File: src/rtl/mem_port_arbiter.sv
// Arbiter sharing one single-ported memory between instruction fetch and
// load/store. Data accesses win over fetches; the pipeline is frozen until
// both the current fetch and the current data access have completed.
//
// state | meaning
// IDLE  | no access in flight; issue pending data first, else pending fetch
// REQ   | request presented, waiting for mem_gnt; fields held from sel
// WAIT  | request accepted, waiting for mem_rvalid to capture the response
module mem_port_arbiter #(
    parameter int ADDR_W = 32,
    parameter int DATA_W = 32
) (
    input  logic                  clk,
    input  logic                  rst_n,
    input  logic                  if_req,
    input  logic [ADDR_W-1:0]     if_addr,
    input  logic                  dm_re,
    input  logic                  dm_we,
    input  logic [ADDR_W-1:0]     dm_addr,
    input  logic [DATA_W-1:0]     dm_wdata,
    input  logic [DATA_W/8-1:0]   dm_wmask,
    output logic                  mem_req,
    output logic                  mem_we,
    output logic [ADDR_W-1:0]     mem_addr,
    output logic [DATA_W-1:0]     mem_wdata,
    output logic [DATA_W/8-1:0]   mem_wmask,
    input  logic                  mem_gnt,
    input  logic                  mem_rvalid,
    input  logic [DATA_W-1:0]     mem_rdata,
    output logic [DATA_W-1:0]     instr_rdata,
    output logic [DATA_W-1:0]     dm_rdata,
    output logic                  stallF,
    output logic                  stallD,
    output logic                  stallE,
    output logic                  stallM,
    output logic                  flushW
);

    typedef enum logic [1:0] {ST_IDLE, ST_REQ, ST_WAIT} state_t;
    typedef enum logic {SEL_INSTR, SEL_DATA} sel_t;

    state_t            st;
    sel_t              sel;
    sel_t              sel_cur;
    logic              i_done;
    logic              d_done;
    logic [DATA_W-1:0] instr_q;
    logic [DATA_W-1:0] dmrd_q;
    logic              data_pend;
    logic              fetch_pend;
    logic              any_pend;
    logic              hold;

    assign data_pend  = (dm_re | dm_we) & ~d_done;
    assign fetch_pend = if_req & ~i_done;
    assign any_pend   = data_pend | fetch_pend;

    // Gated by rst_n so the freeze and the request drop the instant reset asserts.
    assign hold   = rst_n & any_pend;
    assign stallF = hold;
    assign stallD = hold;
    assign stallE = hold;
    assign stallM = hold;
    assign flushW = hold;

    assign instr_rdata = instr_q;
    assign dm_rdata    = dmrd_q;

    // Source selection: decided live in IDLE, taken from the latched sel afterwards.
    always_comb begin
        sel_cur = sel;
        if (st == ST_IDLE) begin
            sel_cur = data_pend ? SEL_DATA : SEL_INSTR;
        end
    end

    // Request strobe and field mux toward memory.
    always_comb begin
        mem_req = rst_n & (((st == ST_IDLE) & any_pend) | (st == ST_REQ));
        if (sel_cur == SEL_DATA) begin
            mem_we    = dm_we;
            mem_addr  = dm_addr;
            mem_wdata = dm_wdata;
            mem_wmask = dm_wmask;
        end else begin
            mem_we    = 1'b0;
            mem_addr  = if_addr;
            mem_wdata = '0;
            mem_wmask = '0;
        end
    end

    // Access sequencing, completion flags and response capture.
    always_ff @(posedge clk or negedge rst_n) begin
        if (!rst_n) begin
            st      <= ST_IDLE;
            sel     <= SEL_INSTR;
            i_done  <= 1'b0;
            d_done  <= 1'b0;
            instr_q <= '0;
            dmrd_q  <= '0;
        end else begin
            // Completion flags live for one instruction; the freeze lifting retires it.
            if (!hold) begin
                i_done <= 1'b0;
                d_done <= 1'b0;
            end
            case (st)
                ST_IDLE: begin
                    if (any_pend) begin
                        sel <= sel_cur;
                        st  <= mem_gnt ? ST_WAIT : ST_REQ;
                    end
                end
                ST_REQ: begin
                    if (mem_gnt) begin
                        st <= ST_WAIT;
                    end
                end
                ST_WAIT: begin
                    if (mem_rvalid) begin
                        st <= ST_IDLE;
                        if (sel == SEL_INSTR) begin
                            i_done  <= 1'b1;
                            instr_q <= mem_rdata;
                        end else begin
                            d_done <= 1'b1;
                            // A store's response is only an acknowledge; re+we counts as a store.
                            if (dm_re & ~dm_we) begin
                                dmrd_q <= mem_rdata;
                            end
                        end
                    end
                end
                default: st <= ST_IDLE;
            endcase
        end
    end

endmodule

File: config.mk
export PLATFORM = asap7
export DESIGN_NAME = mem_port_arbiter
export DESIGN_NICKNAME = d
export VERILOG_FILES = /design/src/rtl/mem_port_arbiter.sv
export SDC_FILE = /design/constraint.sdc
export NUM_CORES = 1
export LEC_CHECK = 0
export BUFFER_PORTS_ARGS = -buffer_cell BUFx2_ASAP7_75t_R
export CAP_MARGIN = 20
export CORE_UTILIZATION = 45
export CORNER = TC
export DETAILED_ROUTE_END_ITERATION = 10
export PLACE_DENSITY_LB_ADDON = 0.25
export SLEW_MARGIN = 20
export SYNTH_ARGS = -nofsm -noshare
export SYNTH_HDL_FRONTEND = slang
export SYNTH_SLANG_ARGS = --single-unit
File: constraint.sdc
# times in ps, capacitances in fF
create_clock -name clk -period 300 [get_ports clk]
set_input_delay 60 -clock clk [delete_from_list [all_inputs] [get_ports clk]]
set_output_delay 60 -clock clk [all_outputs]
set_load 1 [all_outputs]
==> results of run 1 <==
how the worst min path moves through the flow:
stage	start	endpoint	slack, ps	cells after the start
4_1_cts	rst_n	i_done	15	2
2_1_floorplan	rst_n	d_done	39	0
6_report	rst_n	i_done	15	2
3_5_place_dp	rst_n	st[0]	70	1
5_1_grt	mem_rdata[1]	instr_rdata[1]	13	2
3_3_place_gp	rst_n	i_done	69	1
logic make-up after synthesis:
| logic type | Yosys count |
|---|---|
| AO/OA/AOI/OAI | 106 |
| buffers and inverters | 102 |
| flip-flops | 69 |
| other | 1 |
| AND/OR/NAND/NOR | 142 |
cell usage after synthesis, types with 2 or more instances:
library cell   n
BUFx6f         6
OA21x2         4
AO21x2        58
AND3x1        33
BUFx2         12
AO21x1        38
BUFx4f         3
DFFASRHQNx1   69
AOI21x1        2
NOR2x1        31
AND2x2        73
BUFx3          5
AND4x2         2
AO33x2         2
INVx1         70
BUFx12f        4
critical path, stage by stage (launching register included):
cell and delay (ps):
DFFASRHQNx1 71, AND2x2 32, AO21x2 31, BUFx12f 25, AND2x2 29, BUFx2 19
power by group:
part | total (W) | switching [W] | leakage (nW) | internal (W)
Sequential | 0.000519 | 0.0000688 | 11.7 | 0.000451
Clock | 0.000175 | 0.0000952 | 1.80 | 0.0000793
Combinational | 0.000888 | 0.000376 | 46.7 | 0.000513
metrics by stage:
stage | util (%) | hold slack (ps) | std cells
after floorplan | - | 38.8 | 488
after global placement | 64.7 | 69.3 | 833
after detailed placement | 64.7 | 69.7 | 833
after CTS | 66.3 | 14.6 | 851
after global routing | 66.4 | 12.9 | 852
final | 66.4 | 15.5 | 852
flip-flops by register name, indices dropped and copies added, names as in the netlist:
name / count
dm_rdata: 32
instr_rdata: 32
st: 2
d_done: 1
i_done: 1
sel: 1
layout by cell type, fill, tap and decap left out:
cell type    count
BUFx2          279
AND2x2          72
INVx1           69
DFFASRHQNx1     69
TIEHIx1         69
AO21x2          58
AO21x1          38
AND3x1          33
NOR2x1          31
BUFx3           13
BUFx4            9
BUFx6f           6
OA21x2           4
INVx3            3
AOI21x1          2
INVx2            2
AO33x2           2
AND4x2           2
AND2x4           1
OR3x1            1
NAND2x2          1
AO32x1           1
OAI21x1          1
OR5x2            1
INVx5            1
BUFx8            1
BUFx12f          1
per-layer routing:
metal | GRT usage [%] | vias up | routed length (um)
M6 | 0 | 0 | 0
M2 | 21.8 | 2549 | 507
M1 | - | 1936 | -
M3 | 19.8 | 475 | 700
M7 | 0 | - | 0
M5 | 6.52 | 0 | 141
M4 | 7.97 | 167 | 265
cell type report:
class / count / share of cell area (%)
clock inverters: 3 / 0.303
flip-flops and latches: 69 / 32.0
tie cells: 69 / 3.69
inverters: 72 / 3.92
clock buffers: 13 / 1.60
multi-input cells: 248 / 28.2
well taps: 82 / 2.92
repair buffers: 296 / 27.4
repair_timing:
action | 4_1_cts | 5_1_grt
endpoints found under the setup margin | 70 | 70
pin swaps | 2 | 2
hold buffers | 1 | 0
hold endpoints to repair | 8 | 0
setup buffers | 2 | 1
gates resized for setup | 8 | 2
==> results.toml, run 1 <==
[synthesis]
netlist_instances = 420
ys_seq_area_share_pct = 46.7
synth-seq-cells = 69
ys.flop_type = "DFFASRHQNx1"
synth.cell_area_sq_um = 56.0
synthAdderAreaFrac_pct = 0
avgSynthCellArea_sq_um = 0.133
ys_types = 24
synth_compound_area_share_pct = 18.6
synth_comb_area_leader = "simple AND/OR/NAND/NOR gates"
async_flop_share_pct = 100
yosys-top-cells-area = "DFFASRHQNx1 47%, AND2x2 11%, AO21x2 11%, AO21x1 5.9%, INVx1 5.5%"
ys.warnings.count = 1
synth_xor_area_share_pct = 0
synth_top_cell_by_area = "DFFASRHQNx1"
synth-simple-area-share_pct = 22.5
synth_top_cell_area_share_pct = 46.7

[sta]
slew-limit-headroom_pct = 41.5
rsz0062_at_grt = "true"
fin_skew_ps = 3.56
finalHoldViolCount = 0
clock.fmax_mhz = 2950
worst_pin_slew_ps = 187
fin_crit_ps = 339
setup_slack_ps = -39.0
finalMaxSlewViolations = 0
finalCritPeriodShare_pct = 113
setup_viol = 69
finalSetupTns_ps = -2363

[floorplanning]
start_util_pct = 45.5
fp.dieArea_sq_um = 173
core_area_sq_um = 123
io_pins = 278
rows = 41
die_h_um = 13.2
fp.dieW_um = 13.2

[clocking]
cts.sinks = 69
clk_latency_ps = 62
cts_max_level = 3
cts.reportedPaths.clkPinSlew_ps = 22
cts_root_buffer = "BUFx4"
cts_made_buffers = 9
cts_max_path_buffers = 2
cts_tree = "done"

[setup_path]
reg2reg_slack_ps = 34
crit_start = "st[0]"
crit_type = "flip-flop to primary output"
crit_arrival_ps = 279
critPathCaptureType = "primary output"
critPathMaxFanout = 42
r2r_cells = 6
crit_required_ps = 240
critPathLaunchType = "flip-flop"
r2r_start = "st[1]"
setup.worst_path.end = "mem_wdata[16]"
reg2reg_to = "dm_rdata[19]"

[route]
wl_per_cell_um = 1.90
ant_nets = 0
wl_um = 1620
drt-initial-drc-count = 110
via_per_inst = 6.02
drt_pass1_iterations = 4
via_count = 5127
drc = 0

[status]
status = "complete, but fails checks"
failed_checks = "negative setup slack"

[global_route]
grt_remaining_overflow = 0
grt_pass1_vias = 5121
grt_util_all_layers_pct = 11.2
grt_max_degree = 60
grt_pass1_wl_um = 2530

[placement]
dpl_cell_area_sq_um = 79.6
place_worst_setup_slack_ps = 9.77
port_buffers = 277
dp_hpwl_um = 1310
place_congestion = 0.627

[pwr]
p_per_area_nw_per_um2 = 19300
power_w = 0.00158
cellLeakagePower_nw = 60.3
ir_drop_mv = 11.8

[final_layout]
multiInputGateArea_sq_um = 23.1
fillers = 688
diodes = 0
areaGrowthSynthToFinish_pct = 46.1
seq_area_sq_um = 26.2
drive_gt1_share_pct = 59.2
fin_area_sq_um = 81.8
nets = 904

[job]
max-cap-violations = 0

[worst_hold_path]
min_path_type = "primary input to asynchronous set/reset pin"
(Power assumes the default switching activity.)
==> run 2: changes to the inputs <==
- ABC_CLOCK_PERIOD_IN_PS: not set -> 350
- BUFFER_PORTS_ARGS: -buffer_cell BUFx2_ASAP7_75t_R -> not set
- CORE_UTILIZATION: 45 -> 55
- DONT_BUFFER_PORTS: not set -> 1
- clock period: 300 -> 350 ps (I/O delays scaled with it)
==> run 2 against run 1 <==
  * Utilization down 3.8 points
  * Clock-buffer cell count down 2
  * Highest routed layer unchanged
  * Routed wire length down 12%
  * Clock power down 25%
  * Worst hold slack worse by 8.7 ps
  * Global-route usage up 0.14 points
  * Setup slack better by 35 ps
  * Via count down 18%
  * Final cell count down 31%
  * The run still ends with negative setup slack unresolved
  * Non-clock buffer count down 256
  * Clock skew up 2.9 ps
  * Critical path depth down 1
==> results.toml, run 2 (synthesized netlist as in run 1, its figures left out) <==
[final_layout]
drive_gt1_share_pct = 38.7
diodes = 0
areaGrowthSynthToFinish_pct = 12.2
nets = 648
fillers = 571
seq_area_sq_um = 26.2
fin_cells = 588
post-route-util_pct = 62.6
final_cell_mix = "70 x INVx1, 70 x AND2x2, 69 x DFFASRHQNx1, 69 x TIEHIx1, 58 x AO21x2"
fin_area_sq_um = 62.8
multiInputGateArea_sq_um = 23.2

[floorplanning]
fp.dieW_um = 12.1
core_area_sq_um = 100
start_util_pct = 55.8
rows = 37
fp.dieArea_sq_um = 146
die_h_um = 12.1
io_pins = 278

[global_route]
grt_util_all_layers_pct = 11.3
grt_max_degree = 70
grt_pass1_vias = 3977
grt_remaining_overflow = 0
grt_pass1_wl_um = 2100

[job]
max-cap-violations = 0

[sta]
finalCritPeriodShare_pct = 101
finalMaxSlewViolations = 0
slew-limit-headroom_pct = 56.7
finalHoldViolCount = 0
rsz0062_at_grt = "true"
worst_pin_slew_ps = 139
setup_slack_ps = -3.82
clock.fmax_mhz = 2830
fin_crit_ps = 354
fin_skew_ps = 6.45
setup_viol = 22

[pwr]
cellLeakagePower_nw = 41.3
power_w = 0.00112
ir_drop_mv = 5.88
p_per_area_nw_per_um2 = 17900

[route]
wl_um = 1430
wl_per_cell_um = 2.42
drt-initial-drc-count = 116
drt_pass1_iterations = 4
via_count = 4203
via_per_inst = 7.15
ant_nets = 0
drc = 0

[status]
status = "complete, but fails checks"
failed_checks = "negative setup slack"

[setup_path]
crit_arrival_ps = 284
crit_required_ps = 280
critPathCaptureType = "primary output"
crit_type = "flip-flop to primary output"
reg2reg_slack_ps = 49
critPathLaunchType = "flip-flop"
critPathMaxFanout = 35

[placement]
port_buffers = 0
place_congestion = 0.597
place_inst = 538
dpl_cell_area_sq_um = 58.2
dp_hpwl_um = 1050

[clocking]
cts.sinks = 69
cts_tree = "done"
cts_max_level = 3
cts.reportedPaths.clkPinSlew_ps = 37
cts_root_buffer = "BUFx2"
cts_made_buffers = 9
cts_max_path_buffers = 2
clk_latency_ps = 65

[worst_hold_path]
min_path_type = "primary input to flip-flop"
## run 2: changes by cell type in the layout (fill, tap and decap cells not counted), moves of 2 or more
cell,before,now
BUFx6f,6,3
BUFx4,9,0
BUFx3,13,8
AND2x2,72,70
AND2x4,1,3
BUFx2,279,36
## run 2: path summary, 6_finish.rpt
path / startpoint / cells past startpoint / to
max in group asynchronous: rst_n / 1 / dm_rdata[16]
min in group asynchronous: rst_n / 1 / dm_rdata[2]
hold reg to reg: i_done / 2 / sel
setup / recovery: st[0] / 4 / mem_wmask[3]
setup reg to reg: st[1] / 5 / dm_rdata[16]
hold / removal: mem_rdata[29] / 1 / instr_rdata[29]
## run 2: metal layers
| metal | GRT usage (%) | vias up | wire [um] |
|---|---|---|---|
| M7 | 0 | - | 0 |
| M6 | 0 | 0 | 0 |
| M5 | 6.71 | 0 | 131 |
| M4 | 8.65 | 165 | 243 |
| M3 | 20.7 | 470 | 614 |
| M2 | 20.7 | 2144 | 436 |
| M1 | - | 1424 | - |
## run 2: what timing repair did
| item | CTS | global route |
|---|---|---|
| setup buffers | 3 | 2 |
| hold endpoints to repair | 71 | 26 |
| hold buffers | 3 | 24 |
| pin swaps | 3 | 0 |
| cloned | 2 | 0 |
| endpoints found under the setup margin | 69 | 69 |
## run 2: critical path, cell delays in order (launching register included)
cell and delay [ps]:
DFFASRHQNx1 84, AND2x2 34, AO21x2 34, BUFx16f 28, AND2x2 29
## run 2: per-stage QoR
step	hold WS (ps)	setup slack (ps)	setup TNS (ps)
6_report	6.74	-3.82	-54.9
5_1_grt	0.0875	-12.2	-666
4_1_cts	0.532	-1.86	-20.9
3_5_place_dp	49.8	52.1	0
3_3_place_gp	50.1	57.9	0
2_1_floorplan	48.8	66.2	0
## run 2: power by group
group          total [W]  leakage (nW)  switching [W]  internal [W]
Sequential      0.000444          11.7      0.0000594      0.000384
Clock           0.000132          1.41      0.0000875     0.0000449
Combinational   0.000548          28.1       0.000270      0.000278
## run 2: layout make-up
type | count | area share, %
sequential | 69 | 41.6
inverter | 72 | 5.08
clock inverter | 5 | 0.673
clock buffer | 11 | 1.44
tie | 69 | 4.81
multi-input combinational | 248 | 36.9
timing repair buffer | 40 | 6.04
tap | 74 | 3.44
==> run 3: changes to the inputs <==
- ABC_CLOCK_PERIOD_IN_PS: 350 -> 320
- SETUP_SLACK_MARGIN: not set -> 30.0
- SKIP_LAST_GASP: not set -> 1
- clock period: 350 -> 320 ps (I/O delays scaled with it)
==> run 3 against run 2 <==
  * The run still ends with negative setup slack unresolved
  * Cell area is 0.77% higher
  * Clock-buffer cell count is 3 higher
  * Die area stayed put
  * Highest routed layer unchanged
==> results.toml, run 3 (synthesized netlist as in run 1, its figures left out) <==
[sta]
fin_skew_ps = 7.67
clock.fmax_mhz = 3000
finalHoldViolCount = 0
worst_pin_slew_ps = 146
setup_slack_ps = -13.2
rsz0062_at_grt = "true"
hold_slack_ps = 4.65
finalMaxSlewViolations = 0
finalCritPeriodShare_pct = 104
setup_viol = 69
fin_crit_ps = 333
slew-limit-headroom_pct = 54.4

[pwr]
clkPwrFrac_pct = 12.6
sw_frac_of_total_pct = 36.1
seq_power_share_pct = 39.2
ir_drop_mv = 7.33
power.internal_w = 0.000789
p_per_area_nw_per_um2 = 19500
cellLeakagePower_nw = 41.8
switchingPower_w = 0.000446
power_frac_comb_pct = 48.2

[route]
drt-initial-drc-count = 113
m2_length_um = 457
dr_wl_m3_um = 625
top_layer_used = "M5"
drt_pass1_iterations = 4
ant_nets = 0
wl_um = 1440
via_count = 4119
drc = 0
wl_per_cell_um = 2.43
via_per_inst = 6.92
wl_m4_um = 240

[setup_path]
crit_start = "st[0]"
crit_arrival_ps = 269
cp_cell_sequence = "AND2x2, AO21x2, BUFx16f, AO21x1"
crit_type = "flip-flop to primary output"
critPathLaunchType = "flip-flop"
critPathCaptureType = "primary output"
r2r_start = "st[1]"
crit_slowest_cell = "DFFASRHQNx1"
critPathMaxFanout = 35
crit_buf_inv = 1
critical_path.max_stage_delay_ps = 78
cp_top_family = "flip-flops"
crit_required_ps = 256
reg2reg_slack_ps = 46

[clocking]
cts.reportedPaths.clkPinSlew_ps = 35
cts_max_path_buffers = 2
clk_latency_ps = 65
cts_max_level = 3
cts.sinks = 69
cts_tree = "done"
cts_made_buffers = 9
cts_root_buffer = "BUFx2"

[floorplanning]
core_area_sq_um = 100
fp.dieArea_sq_um = 146
start_util_pct = 55.8
die_h_um = 12.1
rows = 37
io_pins = 278
fp.dieW_um = 12.1

[final_layout]
fin_cells = 595
fillers = 542
areaGrowthSynthToFinish_pct = 13.1
nets = 655
mostFrequentLayoutCell = "AND2x2"
diodes = 0
final_cell_mix = "73 x AND2x2, 69 x INVx1, 69 x DFFASRHQNx1, 69 x TIEHIx1, 58 x AO21x2"
drive_gt1_share_pct = 39.7

[global_route]
grt_pass1_wl_um = 2150
grt_pass1_vias = 3970
grt_util_all_layers_pct = 11.6
grt_max_degree = 70
grt_remaining_overflow = 0

[placement]
port_buffers = 0
place_inst = 541
dp_hpwl_um = 1060
place_congestion = 0.648

[worst_hold_path]
min_path_type = "primary input to asynchronous set/reset pin"

[job]
max-cap-violations = 0

[status]
failed_checks = "negative setup slack"
status = "complete, but fails checks"
run 3: layout make-up:
class                           count  area, sq um  area share [%]
Clock inverter                      2        0.175           0.276
Timing Repair Buffer               47         4.30            6.80
Inverter                           72         3.21            5.07
Tie cell                           69         3.02            4.77
Clock buffer                       14         1.28            2.03
Multi-Input combinational cell    248         23.0            36.3
Tap cell                           74         2.16            3.41
Sequential cell                    69         26.2            41.3
run 3: routing by layer:
layer	up-vias	track usage (%)
M7	-	0
M6	0	0
M5	0	6.29
M4	153	8.27
M3	460	20.3
M2	2068	23.2
M1	1438	-
run 3: metrics by stage:
stage	instance area [sq um]	setup TNS, ps	util [%]	power, W	setup WS [ps]
after floorplan	58.9	0	-	0.00101	42.2
after global placement	58.4	0	58.2	0.00104	41.3
after detailed placement	58.4	0	58.2	0.00105	37.2
after CTS	62.4	-842	62.2	0.00123	-14.3
after global routing	63.3	-1422	63.1	0.00128	-24.3
final	63.3	-686	63.1	0.00124	-13.2
run 3: repair_timing:
| action | CTS | global route |
|---|---|---|
| endpoints found under the hold margin | 97 | 9 |
| setup buffers | 1 | 1 |
| gates cloned | 1 | 1 |
| hold buffers | 27 | 7 |
| pin swaps | 2 | 4 |
| setup endpoints to repair | 69 | 70 |
run 3: worst paths after layout:
kind / endpoint / depth (start not counted)
min reg2reg: dm_rdata[24] / 2
min in group clk: dm_rdata[24] / 2
max: mem_addr[10] / 4
max in group asynchronous: instr_rdata[11] / 1
max reg2reg: dm_rdata[15] / 6
min: instr_rdata[4] / 1
run 3: power groups by stage:
stage          registers (W)  logic, W  clock network, W
2_1_floorplan       0.000490  0.000519                 0
3_3_place_gp        0.000493  0.000547                 0
3_5_place_dp        0.000494  0.000552                 0
4_1_cts             0.000485  0.000584          0.000157
5_1_grt             0.000492  0.000626          0.000165
6_report            0.000484  0.000595          0.000156
